The PDK used here is IHP SG13G2 with a modified .lib file: the timing, capacitance and power values were changed, while the .lef, .gds and wire RC files are unchanged. All results below are for the modified .lib, and differ from what the original PDK gives.

## config.mk

```make
export PLATFORM = ihp-sg13g2
export DESIGN_NAME = rom_writer_flat
export DESIGN_NICKNAME = d
export VERILOG_FILES = /design/src/rtl/rom_writer_if.sv /design/src/rtl/rom_writer.sv /design/src/flat_wrapper.sv
export SDC_FILE = /design/constraint.sdc
export NUM_CORES = 1
export LEC_CHECK = 0
export BUFFER_PORTS_ARGS = -buffer_cell sg13g2_buf_4
export CORE_MARGIN = 20
export CORE_UTILIZATION = 52
export CTS_CLUSTER_DIAMETER = 80
export DETAILED_ROUTE_END_ITERATION = 12
export HOLD_SLACK_MARGIN = 0.12
export LIB_FILES = /design/modified/sg13g2_stdcell_typ_1p20V_25C.lib
export PLACE_DENSITY_LB_ADDON = 0.3
export RECOVER_POWER = 25
export SLEW_MARGIN = 10
export SYNTH_ARGS = -nofsm -noshare
export SYNTH_HDL_FRONTEND = slang
export SYNTH_SLANG_ARGS = --single-unit
```

## constraint.sdc

```tcl
create_clock -name clk -period 3.8 [get_ports clk]
set_clock_uncertainty 0.2 [all_clocks]
set_input_delay 0.19 -clock clk [delete_from_list [all_inputs] [get_ports clk]]
set_output_delay 0.19 -clock clk [all_outputs]
set_load 0.01 [all_outputs]
```

## src/rtl/rom_writer_if.sv

```systemverilog
// Loader-side handshake and ROM bank pins of the rom_writer engine.
// slave = engine view, master = loader/board view (also supplies rom_q from the ROM).
interface rom_writer_if;
  // Handshake: a word transfers on a rising edge where wr_valid and wr_ready are
  // both high; wr_ready is high only while idle, and the word is latched on that edge.
  logic        wr_valid;
  logic        wr_ready;
  logic [31:0] wr_addr;
  logic [31:0] wr_data;
  logic        wr_done;
  logic        wr_err;
  logic        rom_ce_n;
  logic        rom_oe_n;
  logic        rom_we_n;
  logic [12:0] rom_addr;
  logic [31:0] rom_d;
  logic        rom_d_oe;
  logic [31:0] rom_q;
  logic [2:0]  fsm_state;

  modport slave (
    input  wr_valid, wr_addr, wr_data, rom_q,
    output wr_ready, wr_done, wr_err,
    output rom_ce_n, rom_oe_n, rom_we_n, rom_addr, rom_d, rom_d_oe,
    output fsm_state
  );

  modport master (
    output wr_valid, wr_addr, wr_data, rom_q,
    input  wr_ready, wr_done, wr_err,
    input  rom_ce_n, rom_oe_n, rom_we_n, rom_addr, rom_d, rom_d_oe,
    input  fsm_state
  );
endinterface

```

## src/rtl/rom_writer.sv

```systemverilog
// Word-wide AT28C256 x4 programming engine: setup, /WE pulse, hold, write-cycle wait.
// Optional macro ROM_POLL_EN replaces the fixed write-cycle wait with DATA-polling.
module rom_writer #(
  parameter int WE_PULSE_CYC = 4,
  parameter int WC_WAIT_CYC  = 10000
) (
  input  logic         clk,
  input  logic         rst_flag,
  rom_writer_if.slave  bus
);

  localparam int CNT_MAX = (WC_WAIT_CYC > WE_PULSE_CYC) ? WC_WAIT_CYC : WE_PULSE_CYC;
  localparam int CNT_W   = (CNT_MAX > 1) ? $clog2(CNT_MAX) : 1;
  localparam logic [CNT_W-1:0] PULSE_LOAD = CNT_W'(WE_PULSE_CYC - 1);
  localparam logic [CNT_W-1:0] WAIT_LOAD  = CNT_W'(WC_WAIT_CYC - 1);

`ifdef ROM_POLL_EN
  localparam logic POLL = 1'b1;
`else
  localparam logic POLL = 1'b0;
`endif

  typedef enum logic [2:0] {
    S_IDLE  = 3'd0,
    S_SETUP = 3'd1,
    S_PULSE = 3'd2,
    S_HOLD  = 3'd3,
    S_WAIT  = 3'd4
  } state_t;

  state_t           state, state_nx;
  logic [CNT_W-1:0] cnt, cnt_nx;
  logic [12:0]      addr_q;
  logic [31:0]      data_q;
  logic             done_q, err_q;
  logic             done_nx, err_nx;
  logic             ce_n_q, oe_n_q, we_n_q, d_oe_q;
  logic             ce_n_nx, oe_n_nx, we_n_nx, d_oe_nx;
  logic             accept, in_range, latch, poll_hit;

  assign accept   = bus.wr_valid && (state == S_IDLE);
  assign in_range = (bus.wr_addr[31:15] == 17'd0);
  assign latch    = accept && in_range;

`ifdef ROM_POLL_EN
  // DQ7 of each chip reads back the true data bit once its internal write has finished.
  assign poll_hit = (cnt != WAIT_LOAD) &&
                    (bus.rom_q[7]  == data_q[7])  && (bus.rom_q[15] == data_q[15]) &&
                    (bus.rom_q[23] == data_q[23]) && (bus.rom_q[31] == data_q[31]);
`else
  assign poll_hit = 1'b0;
`endif

  always_comb begin
    state_nx = state;
    cnt_nx   = cnt;
    done_nx  = 1'b0;
    err_nx   = 1'b0;
    case (state)
      S_IDLE: begin
        if (accept) begin
          if (in_range) begin
            state_nx = S_SETUP;
          end else begin
            done_nx = 1'b1;
            err_nx  = 1'b1;
          end
        end
      end
      S_SETUP: begin
        state_nx = S_PULSE;
        cnt_nx   = PULSE_LOAD;
      end
      S_PULSE: begin
        if (cnt == '0) state_nx = S_HOLD;
        else           cnt_nx   = cnt - 1'b1;
      end
      S_HOLD: begin
        state_nx = S_WAIT;
        cnt_nx   = WAIT_LOAD;
      end
      S_WAIT: begin
        if (poll_hit) begin
          state_nx = S_IDLE;
          done_nx  = 1'b1;
        end else if (cnt == '0) begin
          state_nx = S_IDLE;
          done_nx  = 1'b1;
          err_nx   = POLL;
        end else begin
          cnt_nx = cnt - 1'b1;
        end
      end
      default: state_nx = S_IDLE;
    endcase
  end

  // Pin levels are decoded from the next state and registered so /WE and /CE never glitch.
  always_comb begin
    ce_n_nx = 1'b1;
    oe_n_nx = 1'b1;
    we_n_nx = 1'b1;
    d_oe_nx = 1'b0;
    case (state_nx)
      S_SETUP, S_HOLD: begin
        ce_n_nx = 1'b0;
        d_oe_nx = 1'b1;
      end
      S_PULSE: begin
        ce_n_nx = 1'b0;
        we_n_nx = 1'b0;
        d_oe_nx = 1'b1;
      end
      S_WAIT: begin
        ce_n_nx = ~POLL;
        oe_n_nx = ~POLL;
      end
      default: ;
    endcase
  end

  always_ff @(posedge clk) begin
    if (rst_flag) begin
      state  <= S_IDLE;
      cnt    <= '0;
      addr_q <= '0;
      data_q <= '0;
      done_q <= 1'b0;
      err_q  <= 1'b0;
      ce_n_q <= 1'b1;
      oe_n_q <= 1'b1;
      we_n_q <= 1'b1;
      d_oe_q <= 1'b0;
    end else begin
      state  <= state_nx;
      cnt    <= cnt_nx;
      done_q <= done_nx;
      err_q  <= err_nx;
      ce_n_q <= ce_n_nx;
      oe_n_q <= oe_n_nx;
      we_n_q <= we_n_nx;
      d_oe_q <= d_oe_nx;
      if (latch) begin
        addr_q <= bus.wr_addr[14:2];
        data_q <= bus.wr_data;
      end
    end
  end

  assign bus.wr_ready  = (state == S_IDLE);
  assign bus.wr_done   = done_q;
  assign bus.wr_err    = err_q;
  assign bus.rom_ce_n  = ce_n_q;
  assign bus.rom_oe_n  = oe_n_q;
  assign bus.rom_we_n  = we_n_q;
  assign bus.rom_d_oe  = d_oe_q;
  assign bus.rom_addr  = addr_q;
  assign bus.rom_d     = data_q;
  assign bus.fsm_state = state;

endmodule

```

## src/flat_wrapper.sv

```systemverilog
// flat-port wrapper written by rule: the top's interface ports become plain ports
module rom_writer_flat 
#(
  parameter int WE_PULSE_CYC = 4,
  parameter int WC_WAIT_CYC  = 10000
)
  (clk, rst_flag, bus_wr_valid, bus_wr_addr, bus_wr_data, bus_rom_q, bus_wr_ready, bus_wr_done, bus_wr_err, bus_rom_ce_n, bus_rom_oe_n, bus_rom_we_n, bus_rom_addr, bus_rom_d, bus_rom_d_oe, bus_fsm_state);
  rom_writer_if bus_i ();
  input  logic clk;
  input  logic rst_flag;
  input wire logic [$bits(bus_i.wr_valid)-1:0] bus_wr_valid;
  input wire logic [$bits(bus_i.wr_addr)-1:0] bus_wr_addr;
  input wire logic [$bits(bus_i.wr_data)-1:0] bus_wr_data;
  input wire logic [$bits(bus_i.rom_q)-1:0] bus_rom_q;
  output wire logic [$bits(bus_i.wr_ready)-1:0] bus_wr_ready;
  output wire logic [$bits(bus_i.wr_done)-1:0] bus_wr_done;
  output wire logic [$bits(bus_i.wr_err)-1:0] bus_wr_err;
  output wire logic [$bits(bus_i.rom_ce_n)-1:0] bus_rom_ce_n;
  output wire logic [$bits(bus_i.rom_oe_n)-1:0] bus_rom_oe_n;
  output wire logic [$bits(bus_i.rom_we_n)-1:0] bus_rom_we_n;
  output wire logic [$bits(bus_i.rom_addr)-1:0] bus_rom_addr;
  output wire logic [$bits(bus_i.rom_d)-1:0] bus_rom_d;
  output wire logic [$bits(bus_i.rom_d_oe)-1:0] bus_rom_d_oe;
  output wire logic [$bits(bus_i.fsm_state)-1:0] bus_fsm_state;
  assign bus_i.wr_valid = bus_wr_valid;
  assign bus_i.wr_addr = bus_wr_addr;
  assign bus_i.wr_data = bus_wr_data;
  assign bus_i.rom_q = bus_rom_q;
  assign bus_wr_ready = bus_i.wr_ready;
  assign bus_wr_done = bus_i.wr_done;
  assign bus_wr_err = bus_i.wr_err;
  assign bus_rom_ce_n = bus_i.rom_ce_n;
  assign bus_rom_oe_n = bus_i.rom_oe_n;
  assign bus_rom_we_n = bus_i.rom_we_n;
  assign bus_rom_addr = bus_i.rom_addr;
  assign bus_rom_d = bus_i.rom_d;
  assign bus_rom_d_oe = bus_i.rom_d_oe;
  assign bus_fsm_state = bus_i.fsm_state;
  rom_writer #(.WE_PULSE_CYC(WE_PULSE_CYC), .WC_WAIT_CYC(WC_WAIT_CYC)) u_core (.clk(clk), .rst_flag(rst_flag), .bus(bus_i));
endmodule
```

## ihp-sg13g2_excerpts/config.mk

```make
# Excerpt of ihp-sg13g2/config.mk
# A value set with ?= is a default, which the design's own settings replace.
export DONT_USE_CELLS += \
sg13g2_lgcp_1 \
sg13g2_sighold \
sg13g2_slgcp_1 \
sg13g2_dfrbp_2
export IO_PLACER_V ?= Metal2
export IO_PLACER_H ?= Metal3
export MIN_ROUTING_LAYER    ?= Metal2
export MAX_ROUTING_LAYER    ?= Metal5
```

## ihp-sg13g2_excerpts/tech.lef

```lef
# Excerpt of ihp-sg13g2/lef/sg13g2_tech.lef
LAYER Metal1
  TYPE ROUTING ;
  DIRECTION HORIZONTAL ;
  PITCH 0.42 ;
  WIDTH 0.16 ;
END Metal1
LAYER Metal2
  TYPE ROUTING ;
  DIRECTION VERTICAL ;
  PITCH 0.48 ;
  WIDTH 0.20 ;
END Metal2
LAYER Metal3
  TYPE ROUTING ;
  DIRECTION HORIZONTAL ;
  PITCH 0.42 ;
  WIDTH 0.20 ;
END Metal3
LAYER Metal4
  TYPE ROUTING ;
  DIRECTION VERTICAL ;
  PITCH 0.48 ;
  WIDTH 0.20 ;
END Metal4
LAYER Metal5
  TYPE ROUTING ;
  DIRECTION HORIZONTAL ;
  PITCH 0.42 ;
  WIDTH 0.20 ;
END Metal5
# Excerpt of ihp-sg13g2/lef/sg13g2_stdcell.lef
SITE CoreSite
  CLASS CORE ;
  SIZE 0.48 BY 3.78 ;
END CoreSite
```

## ihp-sg13g2_excerpts/setRC.tcl

```tcl
# Excerpt of ihp-sg13g2/setRC.tcl
# kohm/um and pF/um, for estimates until the routed wires are extracted.
set_layer_rc -layer Metal2 -resistance 2.53519E-03 -capacitance 1.69121E-04
set_layer_rc -layer Metal3 -resistance 1.54329E-03 -capacitance 1.82832E-04
set_layer_rc -layer Metal4 -resistance 6.31424E-04 -capacitance 1.66454E-04
set_layer_rc -layer Metal5 -resistance 6.84051E-04 -capacitance 8.57431E-05
set_wire_rc -signal -resistance 2.07259E-03 -capacitance 1.73072E-04
set_wire_rc -clock -resistance 2.48603E-03 -capacitance 1.44812E-04
```

## ihp-sg13g2_excerpts/modified/cells.lib

```liberty
/* modified .lib: these are not the original PDK's values */
/* Excerpt of the modified library that the flow read. It holds, for a selection of cell families,
   the type with the most instances after synthesis of run 1. It also covers part of the worst setup
   path after layout of run 1. Some of that path's arcs have their delay table, with only the index
   points near the path's slews and loads. The other tables are samples, cut to their first index
   points. Everything else is left out. */
/* /design/modified/sg13g2_stdcell_typ_1p20V_25C.lib (modified) */
library (sg13g2_stdcell_typ_1p20V_25C) {
  delay_model : table_lookup;
  capacitive_load_unit (1,pf);
  leakage_power_unit : "1pW";
  time_unit : "1ns";
  voltage_unit : "1V";
  input_threshold_pct_fall : 50;
  input_threshold_pct_rise : 50;
  nom_voltage : 1.2;
  output_threshold_pct_fall : 50;
  output_threshold_pct_rise : 50;
  slew_lower_threshold_pct_fall : 20;
  slew_lower_threshold_pct_rise : 20;
  slew_upper_threshold_pct_fall : 80;
  slew_upper_threshold_pct_rise : 80;
  power_lut_template (POWER_7x7ds1) {
    variable_1 : input_transition_time;
    variable_2 : total_output_net_capacitance;
  }
  lu_table_template (TIMING_DELAY_7x7ds1) {
    variable_1 : input_net_transition;
    variable_2 : total_output_net_capacitance;
  }
  power_lut_template (passive_POWER_7x1ds1) {
    variable_1 : input_transition_time;
  }
  cell (sg13g2_a21oi_1) {
    area : 9.072;
    cell_leakage_power : 188.887;
    pin (Y) {
      direction : "output";
      function : "!((A1*A2)+B1)";
      max_capacitance : 0.3;
      timing () {
        related_pin : "A1";
        timing_sense : negative_unate;
        timing_type : combinational;
        cell_rise (TIMING_DELAY_7x7ds1) {
          index_1 ("0.0186, 0.0966");
          index_2 ("0.001, 0.0234");
          values ( \
            "0.0544158, 0.207295", \
            "0.0842714, 0.244948" \
          );
        }
      }
      internal_power () {
        related_pin : "B1";
        rise_power (POWER_7x7ds1) {
          index_1 ("0.0186, 0.0966, 0.174");
          index_2 ("0.001, 0.0234");
          values ( \
            "0.00218273, 0.00261823", \
            "0.00212488, 0.00237601", \
            "0.00227476, 0.0023015" \
          );
        }
      }
    }
    pin (A1) {
      direction : "input";
      capacitance : 0.00232072;
    }
    pin (A2) {
      direction : "input";
      capacitance : 0.00234811;
    }
    pin (B1) {
      direction : "input";
      capacitance : 0.00221628;
    }
  }
  cell (sg13g2_and3_1) {
    area : 12.7008;
    cell_leakage_power : 130.529;
    pin (X) {
      direction : "output";
      function : "(A*B*C)";
      max_capacitance : 0.3;
      timing () {
        related_pin : "A";
        timing_sense : positive_unate;
        timing_type : combinational;
        cell_rise (TIMING_DELAY_7x7ds1) {
          index_1 ("0.0186, 0.0966");
          index_2 ("0.001, 0.0234, 0.039");
          values ( \
            "0.0809104, 0.148957, 0.188524", \
            "0.10953, 0.178036, 0.217862" \
          );
        }
      }
    }
    pin (A) {
      direction : "input";
      capacitance : 0.00190179;
    }
    pin (B) {
      direction : "input";
      capacitance : 0.00188581;
    }
    pin (C) {
      direction : "input";
      capacitance : 0.00189186;
    }
  }
  cell (sg13g2_buf_1) {
    area : 7.2576;
    cell_leakage_power : 166.579;
    pin (X) {
      direction : "output";
      function : "A";
      max_capacitance : 0.3;
    }
    pin (A) {
      direction : "input";
      capacitance : 0.00239919;
    }
  }
  cell (sg13g2_buf_4) {
    area : 14.5152;
    pin (X) {
      direction : "output";
      function : "A";
      max_capacitance : 1.2;
      timing () {
        related_pin : "A";
        timing_sense : positive_unate;
        timing_type : combinational;
        cell_fall (TIMING_DELAY_7x7ds1) {
          index_1 ("0.0186, 0.0966");
          index_2 ("0.001, 0.0936, 0.156");
          values ( \
            "0.0624446, 0.126646, 0.162059", \
            "0.0998451, 0.165055, 0.200625" \
          );
        }
      }
    }
    pin (A) {
      direction : "input";
      capacitance : 0.00392428;
    }
  }
  cell (sg13g2_dfrbpq_1) {
    area : 48.9888;
    cell_leakage_power : 530.937;
    pin (Q) {
      direction : "output";
      function : "IQ";
      max_capacitance : 0.3;
      timing () {
        related_pin : "CLK";
        timing_sense : non_unate;
        timing_type : rising_edge;
        cell_rise (TIMING_DELAY_7x7ds1) {
          index_1 ("0.0186, 0.0966");
          index_2 ("0.001, 0.0234");
          values ( \
            "0.165691, 0.234849", \
            "0.205516, 0.275284" \
          );
        }
      }
    }
    pin (CLK) {
      direction : "input";
      capacitance : 0.00227114;
      internal_power () {
        rise_power (passive_POWER_7x1ds1) {
          index_1 ("0.0186, 0.0966, 0.174");
          values ( \
            "0.0104945, 0.0101275, 0.0101526" \
          );
        }
      }
    }
    pin (D) {
      direction : "input";
      capacitance : 0.00116409;
    }
    pin (RESET_B) {
      direction : "input";
      capacitance : 0.00417106;
    }
    ff (IQ,IQN) {
      clear : "RESET_B'";
      clocked_on : "CLK";
      next_state : "D";
    }
  }
  cell (sg13g2_dlygate4sd3_1) {
    area : 16.3296;
    pin (X) {
      direction : "output";
      function : "A";
      max_capacitance : 0.3;
      timing () {
        related_pin : "A";
        timing_sense : positive_unate;
        timing_type : combinational;
        cell_fall (TIMING_DELAY_7x7ds1) {
          index_1 ("0.0186, 0.0966, 0.174");
          index_2 ("0.001, 0.0234, 0.039");
          values ( \
            "0.35893, 0.437052, 0.476526", \
            "0.402075, 0.480173, 0.51913", \
            "0.438218, 0.516379, 0.555918" \
          );
        }
      }
    }
    pin (A) {
      direction : "input";
      capacitance : 0.00159186;
    }
  }
  cell (sg13g2_inv_1) {
    area : 5.4432;
    cell_leakage_power : 118.446;
    pin (Y) {
      direction : "output";
      function : "!(A)";
      max_capacitance : 0.3;
      timing () {
        related_pin : "A";
        timing_sense : negative_unate;
        timing_type : combinational;
        cell_rise (TIMING_DELAY_7x7ds1) {
          index_1 ("0.0186, 0.0966");
          index_2 ("0.001, 0.0234, 0.039");
          values ( \
            "0.0217986, 0.0899907, 0.135825", \
            "0.0422234, 0.135022, 0.182683" \
          );
        }
      }
    }
    pin (A) {
      direction : "input";
      capacitance : 0.00295347;
    }
  }
  cell (sg13g2_mux2_1) {
    area : 18.144;
    cell_leakage_power : 317.777;
    pin (X) {
      direction : "output";
      function : "(!S*A0)+(S*A1)";
      max_capacitance : 0.3;
      timing () {
        related_pin : "A0";
        timing_sense : positive_unate;
        timing_type : combinational;
        cell_rise (TIMING_DELAY_7x7ds1) {
          index_1 ("0.0186, 0.0966, 0.174");
          index_2 ("0.001, 0.0234, 0.039");
          values ( \
            "0.068431, 0.1296, 0.168049", \
            "0.0991918, 0.160649, 0.199182", \
            "0.120124, 0.182355, 0.221012" \
          );
        }
      }
    }
    pin (A0) {
      direction : "input";
      capacitance : 0.00275274;
    }
    pin (A1) {
      direction : "input";
      capacitance : 0.00285576;
    }
    pin (S) {
      direction : "input";
      capacitance : 0.00499981;
    }
  }
  cell (sg13g2_nand2_1) {
    area : 7.2576;
    cell_leakage_power : 147.055;
    pin (Y) {
      direction : "output";
      function : "!(A*B)";
      max_capacitance : 0.3;
      timing () {
        related_pin : "B";
        timing_sense : negative_unate;
        timing_type : combinational;
        cell_fall (TIMING_DELAY_7x7ds1) {
          index_1 ("0.0966, 0.174");
          index_2 ("0.001, 0.0234");
          values ( \
            "0.0567097, 0.156807", \
            "0.0702726, 0.186541" \
          );
        }
      }
      internal_power () {
        related_pin : "B";
        rise_power (POWER_7x7ds1) {
          index_1 ("0.0186, 0.0966");
          index_2 ("0.001, 0.0234, 0.039");
          values ( \
            "0.00168797, 0.00181564, 0.00179428", \
            "0.00155596, 0.00169785, 0.00170234" \
          );
        }
      }
    }
    pin (A) {
      direction : "input";
      capacitance : 0.0026262;
    }
    pin (B) {
      direction : "input";
      capacitance : 0.00271009;
    }
  }
  cell (sg13g2_nand4_1) {
    area : 10.8864;
    pin (Y) {
      direction : "output";
      function : "!(A*B*C*D)";
      max_capacitance : 0.3;
      timing () {
        related_pin : "A";
        timing_sense : negative_unate;
        timing_type : combinational;
        cell_fall (TIMING_DELAY_7x7ds1) {
          index_1 ("0.0186, 0.0966");
          index_2 ("0.001, 0.0234");
          values ( \
            "0.0542851, 0.2244", \
            "0.0791196, 0.256026" \
          );
        }
      }
    }
    pin (A) {
      direction : "input";
      capacitance : 0.00261264;
    }
    pin (B) {
      direction : "input";
      capacitance : 0.00273941;
    }
    pin (C) {
      direction : "input";
      capacitance : 0.00275645;
    }
    pin (D) {
      direction : "input";
      capacitance : 0.0027294;
    }
  }
  cell (sg13g2_nor2_1) {
    area : 7.2576;
    cell_leakage_power : 139.311;
    pin (Y) {
      direction : "output";
      function : "!(A+B)";
      max_capacitance : 0.3;
      timing () {
        related_pin : "B";
        timing_sense : negative_unate;
        timing_type : combinational;
        cell_rise (TIMING_DELAY_7x7ds1) {
          index_1 ("0.0186, 0.0966, 0.174");
          index_2 ("0.001, 0.0234");
          values ( \
            "0.0418236, 0.198103", \
            "0.0688156, 0.239762", \
            "0.0833956, 0.27901" \
          );
        }
      }
    }
    pin (A) {
      direction : "input";
      capacitance : 0.00301027;
    }
    pin (B) {
      direction : "input";
      capacitance : 0.00288987;
    }
  }
  cell (sg13g2_o21ai_1) {
    area : 9.072;
    cell_leakage_power : 136.771;
    pin (Y) {
      direction : "output";
      function : "!((A1+A2)*B1)";
      max_capacitance : 0.3;
      timing () {
        related_pin : "A1";
        timing_sense : negative_unate;
        timing_type : combinational;
        cell_rise (TIMING_DELAY_7x7ds1) {
          index_1 ("0.0186, 0.0966");
          index_2 ("0.001, 0.0234");
          values ( \
            "0.062831, 0.210209", \
            "0.0896274, 0.24067" \
          );
        }
      }
    }
    pin (A1) {
      direction : "input";
      capacitance : 0.00262981;
    }
    pin (A2) {
      direction : "input";
      capacitance : 0.00260567;
    }
    pin (B1) {
      direction : "input";
      capacitance : 0.00250351;
    }
  }
  cell (sg13g2_or2_2) {
    area : 10.8864;
    cell_leakage_power : 151.307;
    pin (X) {
      direction : "output";
      function : "(A+B)";
      max_capacitance : 0.6;
      timing () {
        related_pin : "A";
        timing_sense : positive_unate;
        timing_type : combinational;
        cell_rise (TIMING_DELAY_7x7ds1) {
          index_1 ("0.0186, 0.0966, 0.174");
          index_2 ("0.001, 0.0468, 0.078");
          values ( \
            "0.0758982, 0.157533, 0.207299", \
            "0.123259, 0.20577, 0.255516", \
            "0.155612, 0.240566, 0.29023" \
          );
        }
      }
    }
    pin (A) {
      direction : "input";
      capacitance : 0.00230872;
    }
    pin (B) {
      direction : "input";
      capacitance : 0.00214661;
    }
  }
  cell (sg13g2_tiehi) {
    area : 7.2576;
    cell_leakage_power : 73.7439;
    pin (L_HI) {
      direction : "output";
      function : "1";
    }
  }
  cell (sg13g2_xnor2_1) {
    area : 14.5152;
    cell_leakage_power : 249.302;
    pin (Y) {
      direction : "output";
      function : "!(A^B)";
      max_capacitance : 0.3;
      timing () {
        related_pin : "A";
        timing_sense : non_unate;
        timing_type : combinational;
        cell_rise (TIMING_DELAY_7x7ds1) {
          index_1 ("0.0186, 0.0966");
          index_2 ("0.001, 0.0234, 0.039");
          values ( \
            "0.0815942, 0.279622, 0.414521", \
            "0.122907, 0.327875, 0.463319" \
          );
        }
      }
    }
    pin (A) {
      direction : "input";
      capacitance : 0.00517205;
    }
    pin (B) {
      direction : "input";
      capacitance : 0.00468125;
    }
  }
}
```

Results with the modified .lib:
### Cells and area after synthesis of run 1, for the excerpt's cell types

Cells by type:

| cell type | number | area of all instances (um2) |
|---|---|---|
| dfrbpq_1 | 67 | 3282.2 |
| a21oi_1 | 58 | 526.2 |
| nand2_1 | 54 | 391.9 |
| o21ai_1 | 13 | 117.9 |
| nor2_1 | 12 | 87.1 |
| buf_1 | 10 | 72.6 |
| nand4_1 | 7 | 76.2 |
| inv_1 | 6 | 32.7 |
| xnor2_1 | 3 | 43.5 |
| and3_1 | 3 | 38.1 |
| or2_2 | 2 | 21.8 |
| mux2_1 | 1 | 18.1 |
| tiehi | 1 | 7.3 |
| types not in the excerpt (18) | 95 | 1010.5 |
| total | 332 | 5726.2 |

### Slew, load and delay along the final worst setup path of run 1

Extracted parasitics: loads include the wires, and delays are computed at the effective capacitance, not at the whole load.

| launch | value |
|---|---|
| kind | input-to-reg |
| arrival at the input port | 0.1900 ns |

Arcs:

| cell type | pins | transitions | input wire delay (ns) | input transition (ns) | fanout | load (pF) | arc delay (ns) |
|---|---|---|---|---|---|---|---|
| dlygate4sd3_1 | A -> X | fall -> fall | 0.0001 | 0.0002 | 1 | 0.0076 | 0.3717 |
| buf_4 | A -> X | fall -> fall | 0.0001 | 0.0497 | 1 | 0.0035 | 0.0791 |
| nor2_1 | B -> Y | fall -> rise | 0.0000 | 0.0193 | 1 | 0.0023 | 0.0513 |
| dlygate4sd3_1 | A -> X | rise -> rise | 0.0000 | 0.0441 | 1 | 0.0041 | 0.3692 |
| nand4_1 | A -> Y | rise -> fall | 0.0000 | 0.0385 | 3 | 0.0186 | 0.1953 |
| nor3_2 | B -> Y | fall -> rise | 0.0002 | 0.2262 | 7 | 0.0357 | 0.3362 |
| buf_1 | A -> X | rise -> rise | 0.0006 | 0.3123 | 8 | 0.0335 | 0.2267 |
| buf_1 | A -> X | rise -> rise | 0.0008 | 0.1433 | 6 | 0.0210 | 0.1550 |
| buf_1 | A -> X | rise -> rise | 0.0001 | 0.0939 | 5 | 0.0191 | 0.1353 |
| buf_1 | A -> X | rise -> rise | 0.0002 | 0.0861 | 7 | 0.0277 | 0.1566 |
| nand2_1 | B -> Y | rise -> fall | 0.0004 | 0.1192 | 1 | 0.0044 | 0.0767 |
| a21oi_1 | A1 -> Y | fall -> rise | 0.0000 | 0.0448 | 1 | 0.0076 | 0.1102 |

| end of the path | value |
|---|---|
| data arrival time | 2.4559 ns |
| data required time | 3.7917 ns |
| slack | 1.3358 ns |

Results with the modified .lib:
==> run metrics, run 1 <==
CTS H-tree lvls 4; post-route cell area a little over 9000 µm²; slowest stage cell, crit path dlygate4sd3_1; I/O pins 154; row cnt 27; main combinational cell family by area after synthesis simple AND/OR/NAND/NOR gates; Via Count 3466; final core utilization 85.39%; Final Max Tran Viols 0; Ys Warns 1; Layout area overhead 59.25%; largest cells by area after synthesis dfrbpq_1, a21oi_1, nand2b_1; unrepaired setup endpoints after global routing false; Metal3 wire len about 6300 µm; first-pass GRT wire length about 26000 µm; Req. time, crit path between 3 and 4 ns; Crit Path Category primary input to flip-flop; Synth Cell Area ~5700 µm²; endpoint class of the critical path flip-flop; maximum vdd drop roughly 3000 µV; vias in the first global route 3376; max-fanout violation count 1; post-synthesis simple-gate area fraction around 25%; clk buf depth 2; cell taking the most area after synthesis dfrbpq_1; register area share after synthesis approximately 57%; DR vias/cell ~5.7; Final setup violation count 0; Pwr Density 169.4 nW/µm²; post-synthesis compound-gate area fraction between 10% and 20%; worst hold-check path type flip-flop to flip-flop; Gate Count Post-Synth around 330; final worst path period share approximately 65%; top-area cell type share of the netlist area 57.32%; CP max stage delay between 0.3 and 0.4 ns; # diodes 0; full die area roughly 21000 µm²; slew margin rel. between 80 and 90%; mux share of post-synthesis cell area 0.3169%; TritonRoute pass-1 iters 4; Area after DPL 7907 µm²; failing checks max-fanout violations; Final Hold Vio Count 0; Metal4 wire len 1280 µm; max-cap violations 0; setup TNS 0 ns; Synth Flop Type dfrbpq_1; Residual DRC 0; Tmin final between 2 and 2.5 ns; dpl hpwl about 10000 µm; CTS tree built; Die W about 140 µm; initial antenna violation count 0; Worst-Skew Late Latency 0.34 ns; crit-path max FO 8; Routed WL per cell ~29 µm; pin count of the biggest net entering global routing 17; drt total wl 17390 µm; Least-Margin Pin Slew 0.3123 ns; CTS sink count 67; Mapped Avg Cell Area 17.25 µm²; most frequent CP cell buf_1; Initial Util a little over half; Core ar. roughly 11000 µm²; Max Clk Rate about 0.41 GHz; Buffers on Ports approximately 120; Metal2 wire length between 9000 and 10000 µm; DR iter-0 viols roughly 300; Tapcells 0; Static Leak ~260 nW; remaining global-route overflow 0; Final #Nets just under 700; xor/xnor share of the synthesized area approximately 1.5%; GRT Total Usage a little under an eighth; outcome finished with violations; TritonCTS Buffers 17; gpl congestion just under 0.6; WP data arrival 2.46 ns; clock transition at the registers of the reported paths about 0.03 ns; cell chain of the critical path dlygate4sd3_1 > buf_4 > nor2_1 > dlygate4sd3_1 > nand4_1 > nor3_2 > buf_1 > buf_1 > buf_1 > buf_1 > nand2_1 > a21oi_1; Root Driver buf_4; worst hold margin roughly 0.12 ns; crit path launch type primary input; flops & latches, synth 67; fillcell total between 300 and 400; proportion of layout cells with a drive suffix above 1 19.04%; synth unique cells 31; DRT antenna net count 0; Die H between 100 and 150 µm
logic make-up (layout without fill, tap and decap cells):
logic type	Yosys count	after routing
and+or+nand+nor	156	156
xor gates and xnor gates	6	6
DFF	67	67
buffers and inverters	26	231
muxes	1	1
AOI/OAI and AO/OA	75	75
other	1	68
through the flow:
| stage | worst slack [ns] | instances | total power, mW |
|---|---|---|---|
| CTS | 1.430 | 604 | 1.533 |
| global route | 1.174 | 604 | 1.586 |
| detailed placement | 1.666 | 522 | 0.9650 |
| global placement | 1.711 | 522 | 0.9636 |
| floorplan | 2.369 | 399 | 0.9249 |
| finish | 1.336 | 604 | 1.545 |
path summary, 6_finish.rpt:
check | start | to | slack, ns | cells past startpoint
worst max register to register | u_core.bus.fsm_state[2] | u_core.bus.rom_d[21] | 1.70 | 9
worst min-delay path | u_core.bus.rom_addr[12] | u_core.bus.rom_addr[12] | 0.12 | 2
worst max-delay path | bus_wr_addr[16] | u_core.bus.rom_d[21] | 1.34 | 12
worst min register to register | u_core.bus.rom_addr[12] | u_core.bus.rom_addr[12] | 0.12 | 2
registers in the layout, indices dropped and copies added (netlist names):
name                  count
u_core.bus.rom_d         32
u_core.cnt               14
u_core.bus.rom_addr      13
u_core.bus.fsm_state      3
u_core.bus.rom_ce_n       1
u_core.bus.rom_d_oe       1
u_core.bus.rom_we_n       1
u_core.bus.wr_done        1
u_core.bus.wr_err         1
worst max-delay path, delay by kind of cell:
family | cells | cell delay, ns
compound gates | 1 | 0.11
buf+inv | 7 | 1.51
simple gates | 4 | 0.67
layout make-up:
cell class                      instances  area, µm²  share of cell area, %
Tie cell                               68      493.5                  5.412
Sequential cell                        67       3282                  35.99
Timing Repair Buffer                  195       2620                  28.73
Multi-Input combinational cell        238       2204                  24.17
Inverter                                6      32.66                 0.3581
Clock buffer                           30      486.3                  5.332
Yosys cell counts (2+ instances only):
cell / instances
nand2_1: 54
nor4_2: 3
nor3_2: 3
nor3_1: 7
or2_2: 2
buf_2: 9
and3_1: 3
nand2b_1: 45
a21oi_1: 58
dfrbpq_1: 67
o21ai_1: 13
buf_1: 10
nor2_1: 12
xor2_1: 3
inv_1: 6
nand4_1: 7
and2_1: 3
nand3_1: 7
xnor2_1: 3
nand3b_1: 2
a22oi_1: 2
a21o_1: 2
nor2b_1: 3
metal layers:
layer	vias to the layer above	global-route usage, %	share of wire [%]
Metal5	-	0	0.029
Metal4	2	0.9221	7.4
Metal3	170	13.93	36
Metal2	1658	33.11	56
Metal1	1636	-	-
where the power goes:
part / total (mW) / switching [mW] / internal [mW]
logic: 0.0896 / 0.0314 / 0.0581
registers: 0.904 / 0.000264 / 0.904
clock network: 0.551 / 0.206 / 0.345
placed cells by master, fill, tap and decap left out, types with 2 or more instances in the layout:
cell           count
o21ai_1           13
dlygate4sd3_1     52
nand3b_1           2
xor2_1             3
nand2b_1          45
nor3_2             3
tiehi             68
nor4_2             3
inv_1              6
dfrbpq_1          67
a21oi_1           58
nand4_1            7
buf_4             89
nor2_1            12
nand2_1           54
or2_2              2
nor3_1             7
and3_1             3
and2_1             3
buf_1             55
a21o_1             2
dlygate4sd2_1     13
buf_8             16
a22oi_1            2
nor2b_1            3
xnor2_1            3
nand3_1            7
timing repair:
| item | 4_1_cts | 5_1_grt |
|---|---|---|
| setup buffers | 0 | 0 |
| gates resized for setup | 0 | 0 |
| endpoints found under the hold margin | 61 | 0 |
| hold buffers | 52 | 0 |
No activity file was read; power rests on OpenSTA's default activity.
==> inputs of run 2 (changes only) <==
- ABC_AREA: unset -> 1
- CORE_UTILIZATION: 52 -> 44
- clock period: 3.8 -> 2.25 ns (I/O delays scaled with it)
Results with the modified .lib:
==> run metrics, run 2 <==
slew margin rel. 87.35% (was 87.55%); CTS sink count 67 (unchanged); largest cells by area after synthesis dfrbpq_1, o21ai_1, a21oi_1 (was dfrbpq_1, a21oi_1, nand2b_1); outcome finished with violations (unchanged); most frequent CP cell dlygate4sd3_1 (was buf_1); most frequent cells in the layout buf_4, inv_1, tiehi (was buf_4, tiehi, dfrbpq_1); max FFs per register 32 (unchanged); Static Leak 370.5 nW (was 261.1 nW); initial antenna violation count 0 (unchanged); max-fanout violation count 1 (unchanged); failing checks max-fanout violations (unchanged); cell taking the most area after synthesis dfrbpq_1 (unchanged); Synth Cell Area 5735 µm² (was 5726 µm²); CP max stage delay 0.41 ns (was 0.37 ns); clock transition at the registers of the reported paths 0.03 ns (about the same); Buffers on Ports 118 (unchanged); Setup WS pre-CTS 0.2899 ns (was 1.666 ns); Pwr Density 278.8 nW/µm² (was 169.4 nW/µm²); DRT antenna net count 0 (unchanged); worst hold margin 0.1004 ns (was 0.1178 ns); worst hold-check path type primary input to flip-flop (was flip-flop to flip-flop); Routed WL per cell 24.78 µm (was 28.78 µm); CP Buf/Inv Count 5 (was 7); remaining global-route overflow 0 (unchanged); pin count of the biggest net entering global routing 17 (unchanged); Final setup violation count 0 (unchanged); setup ws final 0.1728 ns (was 1.336 ns); max-cap violations 0 (unchanged); slowest stage cell, crit path dlygate4sd3_1 (unchanged); DR iter-0 viols 241 (was 295); Worst-Skew Late Latency 0.34 ns (about the same); Crit Path Category primary input to flip-flop (unchanged); final worst path period share between 90% and 100%; Ys Warns 1 (unchanged); count leader, synth inv_1 (was dfrbpq_1); Final #Nets 754 (was 692); clk buf depth 2 (unchanged); top cells by count, synth inv_1, dfrbpq_1, o21ai_1 (was dfrbpq_1, a21oi_1, nand2_1); full die area 23770 µm² (was 21010 µm²); crit path launch type primary input (unchanged); Final Hold Vio Count 0 (unchanged); Residual DRC 0 (unchanged); crit-path max FO 6 (was 8); endpoint class of the critical path flip-flop (unchanged); Layout area overhead 64.44% (was 59.25%); Final Power 2.629 mW (was 1.545 mW); drt total wl 16510 µm (was 17390 µm); CTS tree built (unchanged); flops & latches, synth 67 (unchanged); Die H 154.2 µm (was 144.9 µm); TritonRoute pass-1 iters 4 (unchanged); most common cell after layout, fill and taps aside buf_4 (unchanged); first-pass GRT wire length 24750 µm (was 25830 µm); WP data arrival 2.09 ns (was 2.46 ns); setup TNS 0 ns (unchanged); TritonCTS Buffers 17 (unchanged); Least-Margin Pin Slew 0.3173 ns (was 0.3123 ns); synth unique cells 25 (was 31); top-area cell type share of the netlist area 57.23% (was 57.32%); Mapped Avg Cell Area 15.29 µm² (was 17.25 µm²); Req. time, crit path 2.27 ns (was 3.79 ns); unrepaired setup endpoints after global routing false (unchanged); Tapcells 0 (unchanged); gpl congestion 0.5799 (was 0.5860); dpl hpwl 10480 µm (was 10440 µm); Initial Util 45.99% (was 53.62%); Synth Flop Type dfrbpq_1 (unchanged); proportion of layout cells with a drive suffix above 1 17.57% (was 19.04%); row cnt 29 (was 27); setup bufs post-CTS 0 (unchanged); maximum vdd drop 3766 µV (was 3062 µV); Max Clk Rate 0.4814 GHz; Gate Count Post-Synth 375 (was 332); I/O pins 154 (unchanged); GRT Total Usage 9.568% (was 11.34%); Final Max Tran Viols 0 (unchanged); Core ar. 12470 µm² (was 10680 µm²); Root Driver buf_4 (unchanged); vias in the first global route 3425 (was 3376); Die W 154.2 µm (was 144.9 µm); DR vias/cell 5.146 (was 5.738); Tmin final ~2.1 ns; register area share after synthesis 57.23% (was 57.32%); cell chain of the critical path dlygate4sd3_1 > buf_4 > nor3_1 > dlygate4sd3_1 > nand4_1 > a21oi_2 > buf_1 > o21ai_1 > a21oi_1 > dlygate4sd3_1 (was dlygate4sd3_1 > buf_4 > nor2_1 > dlygate4sd3_1 > nand4_1 > nor3_2 > buf_1 > buf_1 > buf_1 > buf_1 > nand2_1 > a21oi_1); Via Count 3427 (was 3466); CTS H-tree lvls 4 (unchanged); # diodes 0 (unchanged); fillcell total 517 (was 307); Top delay family on crit path buffers and inverters (unchanged)
[run 2: worst paths after layout]
check / cells after the start / start / slack [ns] / endpoint
setup / recovery: 10 / bus_wr_addr[21] / 0.17 / u_core.bus.rom_d[16]
hold / removal: 7 / bus_wr_addr[26] / 0.10 / u_core.bus.rom_addr[3]
setup reg to reg: 12 / u_core.cnt[0] / 0.25 / u_core.cnt[1]
hold reg to reg: 2 / u_core.cnt[13] / 0.13 / u_core.cnt[13]
[run 2: cells by family (layout without fill, tap and decap cells)]
| kind of cell | after synthesis | in the layout | synth area share, % |
|---|---|---|---|
| buffers and inverters | 103 | 327 | 10.91 |
| other | 1 | 68 | 0.1265 |
| xor gates and xnor gates | 3 | 3 | 0.7593 |
| AOI/OAI and AO/OA | 108 | 108 | 17.08 |
| and+or+nand+nor | 93 | 93 | 13.89 |
| DFF | 67 | 67 | 57.23 |
[run 2: where the power goes]
part | switching, mW | total, mW | internal (mW)
Clock | 0.344 | 0.927 | 0.583
Combinational | 0.0590 | 0.175 | 0.116
Sequential | 0.000299 | 1.53 | 1.53
Total | 0.403 | 2.63 | 2.23
[run 2: per-stage QoR]
stage | cell area, µm² | utilization [%] | cells
final | 9431 | 75.63 | 666
after global routing | 9431 | 75.63 | 666
after CTS | 9531 | 76.43 | 664
after detailed placement | 7983 | 64.02 | 569
after global placement | 7983 | 64.02 | 569
after floorplan | 6222 | - | 442
[run 2: what timing repair did]
item / 4_1_cts / 5_1_grt
setup endpoints to repair: 0 / 1
gates resized for setup: 0 / 1
endpoints found under the hold margin: 64 / 2
hold buffers: 65 / 2
[run 2: cell type report]
| class | count | area, µm² | area share [%] |
|---|---|---|---|
| clock buffer | 30 | 486.3 | 5.156 |
| inverter | 83 | 453.6 | 4.810 |
| multi-input combinational | 204 | 1825 | 19.35 |
| sequential | 67 | 3282 | 34.80 |
| tie | 68 | 493.5 | 5.233 |
| timing repair buffer | 214 | 2890 | 30.65 |
[run 2: per-layer routing]
metal   share of wire, %  routed length (µm)  up-vias  GRT usage, %
Metal3                36                5969      126         12.06
Metal2                58                9632     1550         27.80
Metal4               5.4                 897        2        0.4647
Metal1                 -                   -     1749             -
Metal5             0.042                   7        -             0
[run 2: worst min-delay path: stages]
cell	delay, ns
buf_4	0.06
nor4_1	0.04
nand4_1	0.06
a21oi_2	0.11
buf_1	0.09
o21ai_1	0.08
a21oi_1	0.03
==> inputs of run 3 (changes only) <==
- ABC_AREA: 1 -> unset
Results with the modified .lib:
==> run metrics, run 3 (synthesis results as in run 1) <==
setup TNS 0 ns (unchanged); remaining global-route overflow 0 (unchanged); Residual DRC 0 (unchanged); # diodes 0 (unchanged); DRT antenna net count 0 (unchanged); full die area 23740 µm² (was 23770 µm²); Tapcells 0 (unchanged); Static Leak 367.7 nW (was 370.5 nW); TritonRoute pass-1 iters 4 (unchanged); Worst-Skew Late Latency 0.34 ns (about the same); final cell count without fillers 625 (was 666); Final #Nets 713 (was 754); WP data arrival 1.98 ns (was 2.09 ns); gpl congestion 0.5564 (was 0.5799); TritonCTS Buffers 17 (unchanged); worst hold-check path type flip-flop to flip-flop (was primary input to flip-flop); initial antenna violation count 0 (unchanged); CTS tree built (unchanged); worst hold margin 0.1159 ns (was 0.1004 ns); DP Cell Count 525 (was 569); clock transition at the registers of the reported paths 0.03 ns (about the same); outcome finished with violations (unchanged); first-pass GRT wire length 22460 µm (was 24750 µm); Crit Path Category flip-flop to flip-flop (was primary input to flip-flop); CTS H-tree lvls 4 (unchanged); Core ar. 12470 µm² (unchanged); Max Clk Rate 0.5105 GHz (was 0.4814 GHz); CP max stage delay 0.37 ns (was 0.41 ns); CTS sink count 67 (unchanged); Root Driver buf_4 (unchanged); GRT Total Usage 8.519% (was 9.568%); crit-path max FO 8 (was 6); unrepaired setup endpoints after global routing false (unchanged); Req. time, crit path 2.27 ns (about the same); vias in the first global route 3316 (was 3425); Final Max Tran Viols 0 (unchanged); Seq. cell area 3282 µm² (unchanged); DR vias/cell 5.051 (was 5.146); pin count of the biggest net entering global routing 17 (unchanged); DR iter-0 viols 186 (was 241); Buffers on Ports 118 (unchanged); slew margin rel. 88.78% (was 87.35%); fillcell total 515 (was 517); max-fanout violation count 1 (unchanged); max FFs per register 32 (unchanged); final worst path period share 87.06% (was 92.32%); most common cell after layout, fill and taps aside buf_4 (unchanged); Final Hold Vio Count 0 (unchanged); Setup WS pre-CTS 0.4841 ns (was 0.2899 ns); slowest stage cell, crit path dlygate4sd3_1 (unchanged); Pwr Density 274.6 nW/µm² (was 278.8 nW/µm²); Via Count 3157 (was 3427); Initial Util 45.92% (was 45.99%); crit path launch type flip-flop (was primary input); row cnt 29 (unchanged); dpl hpwl 10300 µm (was 10480 µm); Tmin final 1.959 ns (was 2.077 ns); Die H 154.1 µm (was 154.2 µm); endpoint class of the critical path flip-flop (unchanged); proportion of layout cells with a drive suffix above 1 19.04% (was 17.57%); max-cap violations 0 (unchanged); failing checks max-fanout violations (unchanged); Least-Margin Pin Slew 0.2812 ns (was 0.3173 ns); drt total wl 14730 µm (was 16510 µm); I/O pins 154 (unchanged); Routed WL per cell 23.57 µm (was 24.78 µm); clk buf depth 2 (unchanged); Multi-input gate area 2204 µm² (was 1825 µm²); most frequent cells in the layout buf_4, tiehi, dlygate4sd3_1 (was buf_4, inv_1, tiehi); maximum vdd drop 3723 µV (was 3766 µV); setup ws final 0.2912 ns (was 0.1728 ns); cell chain of the critical path nor3_1 > nand2_1 > nor3_2 > buf_8 > buf_8 > buf_1 > nand2_1 > a21oi_1 > dlygate4sd3_1 (was dlygate4sd3_1 > buf_4 > nor3_1 > dlygate4sd3_1 > nand4_1 > a21oi_2 > buf_1 > o21ai_1 > a21oi_1 > dlygate4sd3_1); Final setup violation count 0 (unchanged); Die W 154.1 µm (was 154.2 µm); post-CTS resize count 0 (unchanged); Layout area overhead 65.21% (was 64.44%)
==> run 3: cell count changes in the layout (fill, tap and decap cells not counted), moves of 3 or more <==
cell | previous run | this run
nand2_1 | 39 | 54
buf_8 | 16 | 20
nand3_1 | 22 | 7
o21ai_1 | 56 | 13
nor4_2 | 0 | 3
inv_1 | 82 | 6
nor3_2 | 0 | 3
nor3_1 | 2 | 7
nor4_1 | 3 | 0
nor2_1 | 7 | 12
nand2b_1 | 3 | 45
nand2_2 | 3 | 0
and3_1 | 0 | 3
a21oi_1 | 51 | 58
==> run 3: worst paths after layout <==
kind	from	end	slack (ns)	depth (start not counted)
worst max-delay path	u_core.bus.fsm_state[0]	u_core.bus.rom_d[28]	0.29	9
worst min-delay path	u_core.bus.rom_d[8]	u_core.bus.rom_d[8]	0.12	2
worst max register to register	u_core.bus.fsm_state[0]	u_core.bus.rom_d[28]	0.29	9
worst min register to register	u_core.bus.rom_d[8]	u_core.bus.rom_d[8]	0.12	2
==> run 3: power breakdown <==
part | internal [mW] | total [mW] | switching (mW)
logic | 0.107 | 0.155 | 0.0473
clock network | 0.583 | 0.916 | 0.333
registers | 1.53 | 1.53 | 0.000277
total | 2.22 | 2.60 | 0.380
==> run 3: metrics by stage <==
step | total power [mW] | instance area, µm² | utilization [%]
finish | 2.598 | 9460 | 75.86
global placement | 1.627 | 7978 | 63.98
floorplan | 1.562 | 6213 | -
detailed placement | 1.629 | 7978 | 63.98
global route | 2.668 | 9460 | 75.86
CTS | 2.603 | 9542 | 76.52
==> run 3: per-layer routing <==
metal	GRT usage (%)	vias up	wire length [µm]
Metal2	24.51	1416	8967
Metal4	0	2	278
Metal1	-	1682	-
Metal5	0	-	2
Metal3	11.24	57	5482
==> run 3: critical path: cells and delay by family (launching register included) <==
kind	cells	cell delay (ns)
buffers and inverters	4	0.72
AO/OA/AOI/OAI	1	0.07
flip-flops	1	0.24
AND/OR/NAND/NOR	4	0.59
==> run 3: final cells by class <==
type                            instances  share of cell area [%]
Clock buffer                           30                   5.140
Inverter                                6                  0.3452
Multi-Input combinational cell        238                   23.30
Sequential cell                        67                   34.70
Tie cell                               68                   5.217
Timing Repair Buffer                  216                   31.30
==> run 3: what timing repair did <==
action	CTS	global route
hold buffers	66	2
hold endpoints to repair	62	2
setup endpoints to repair	0	2
setup buffers	0	2
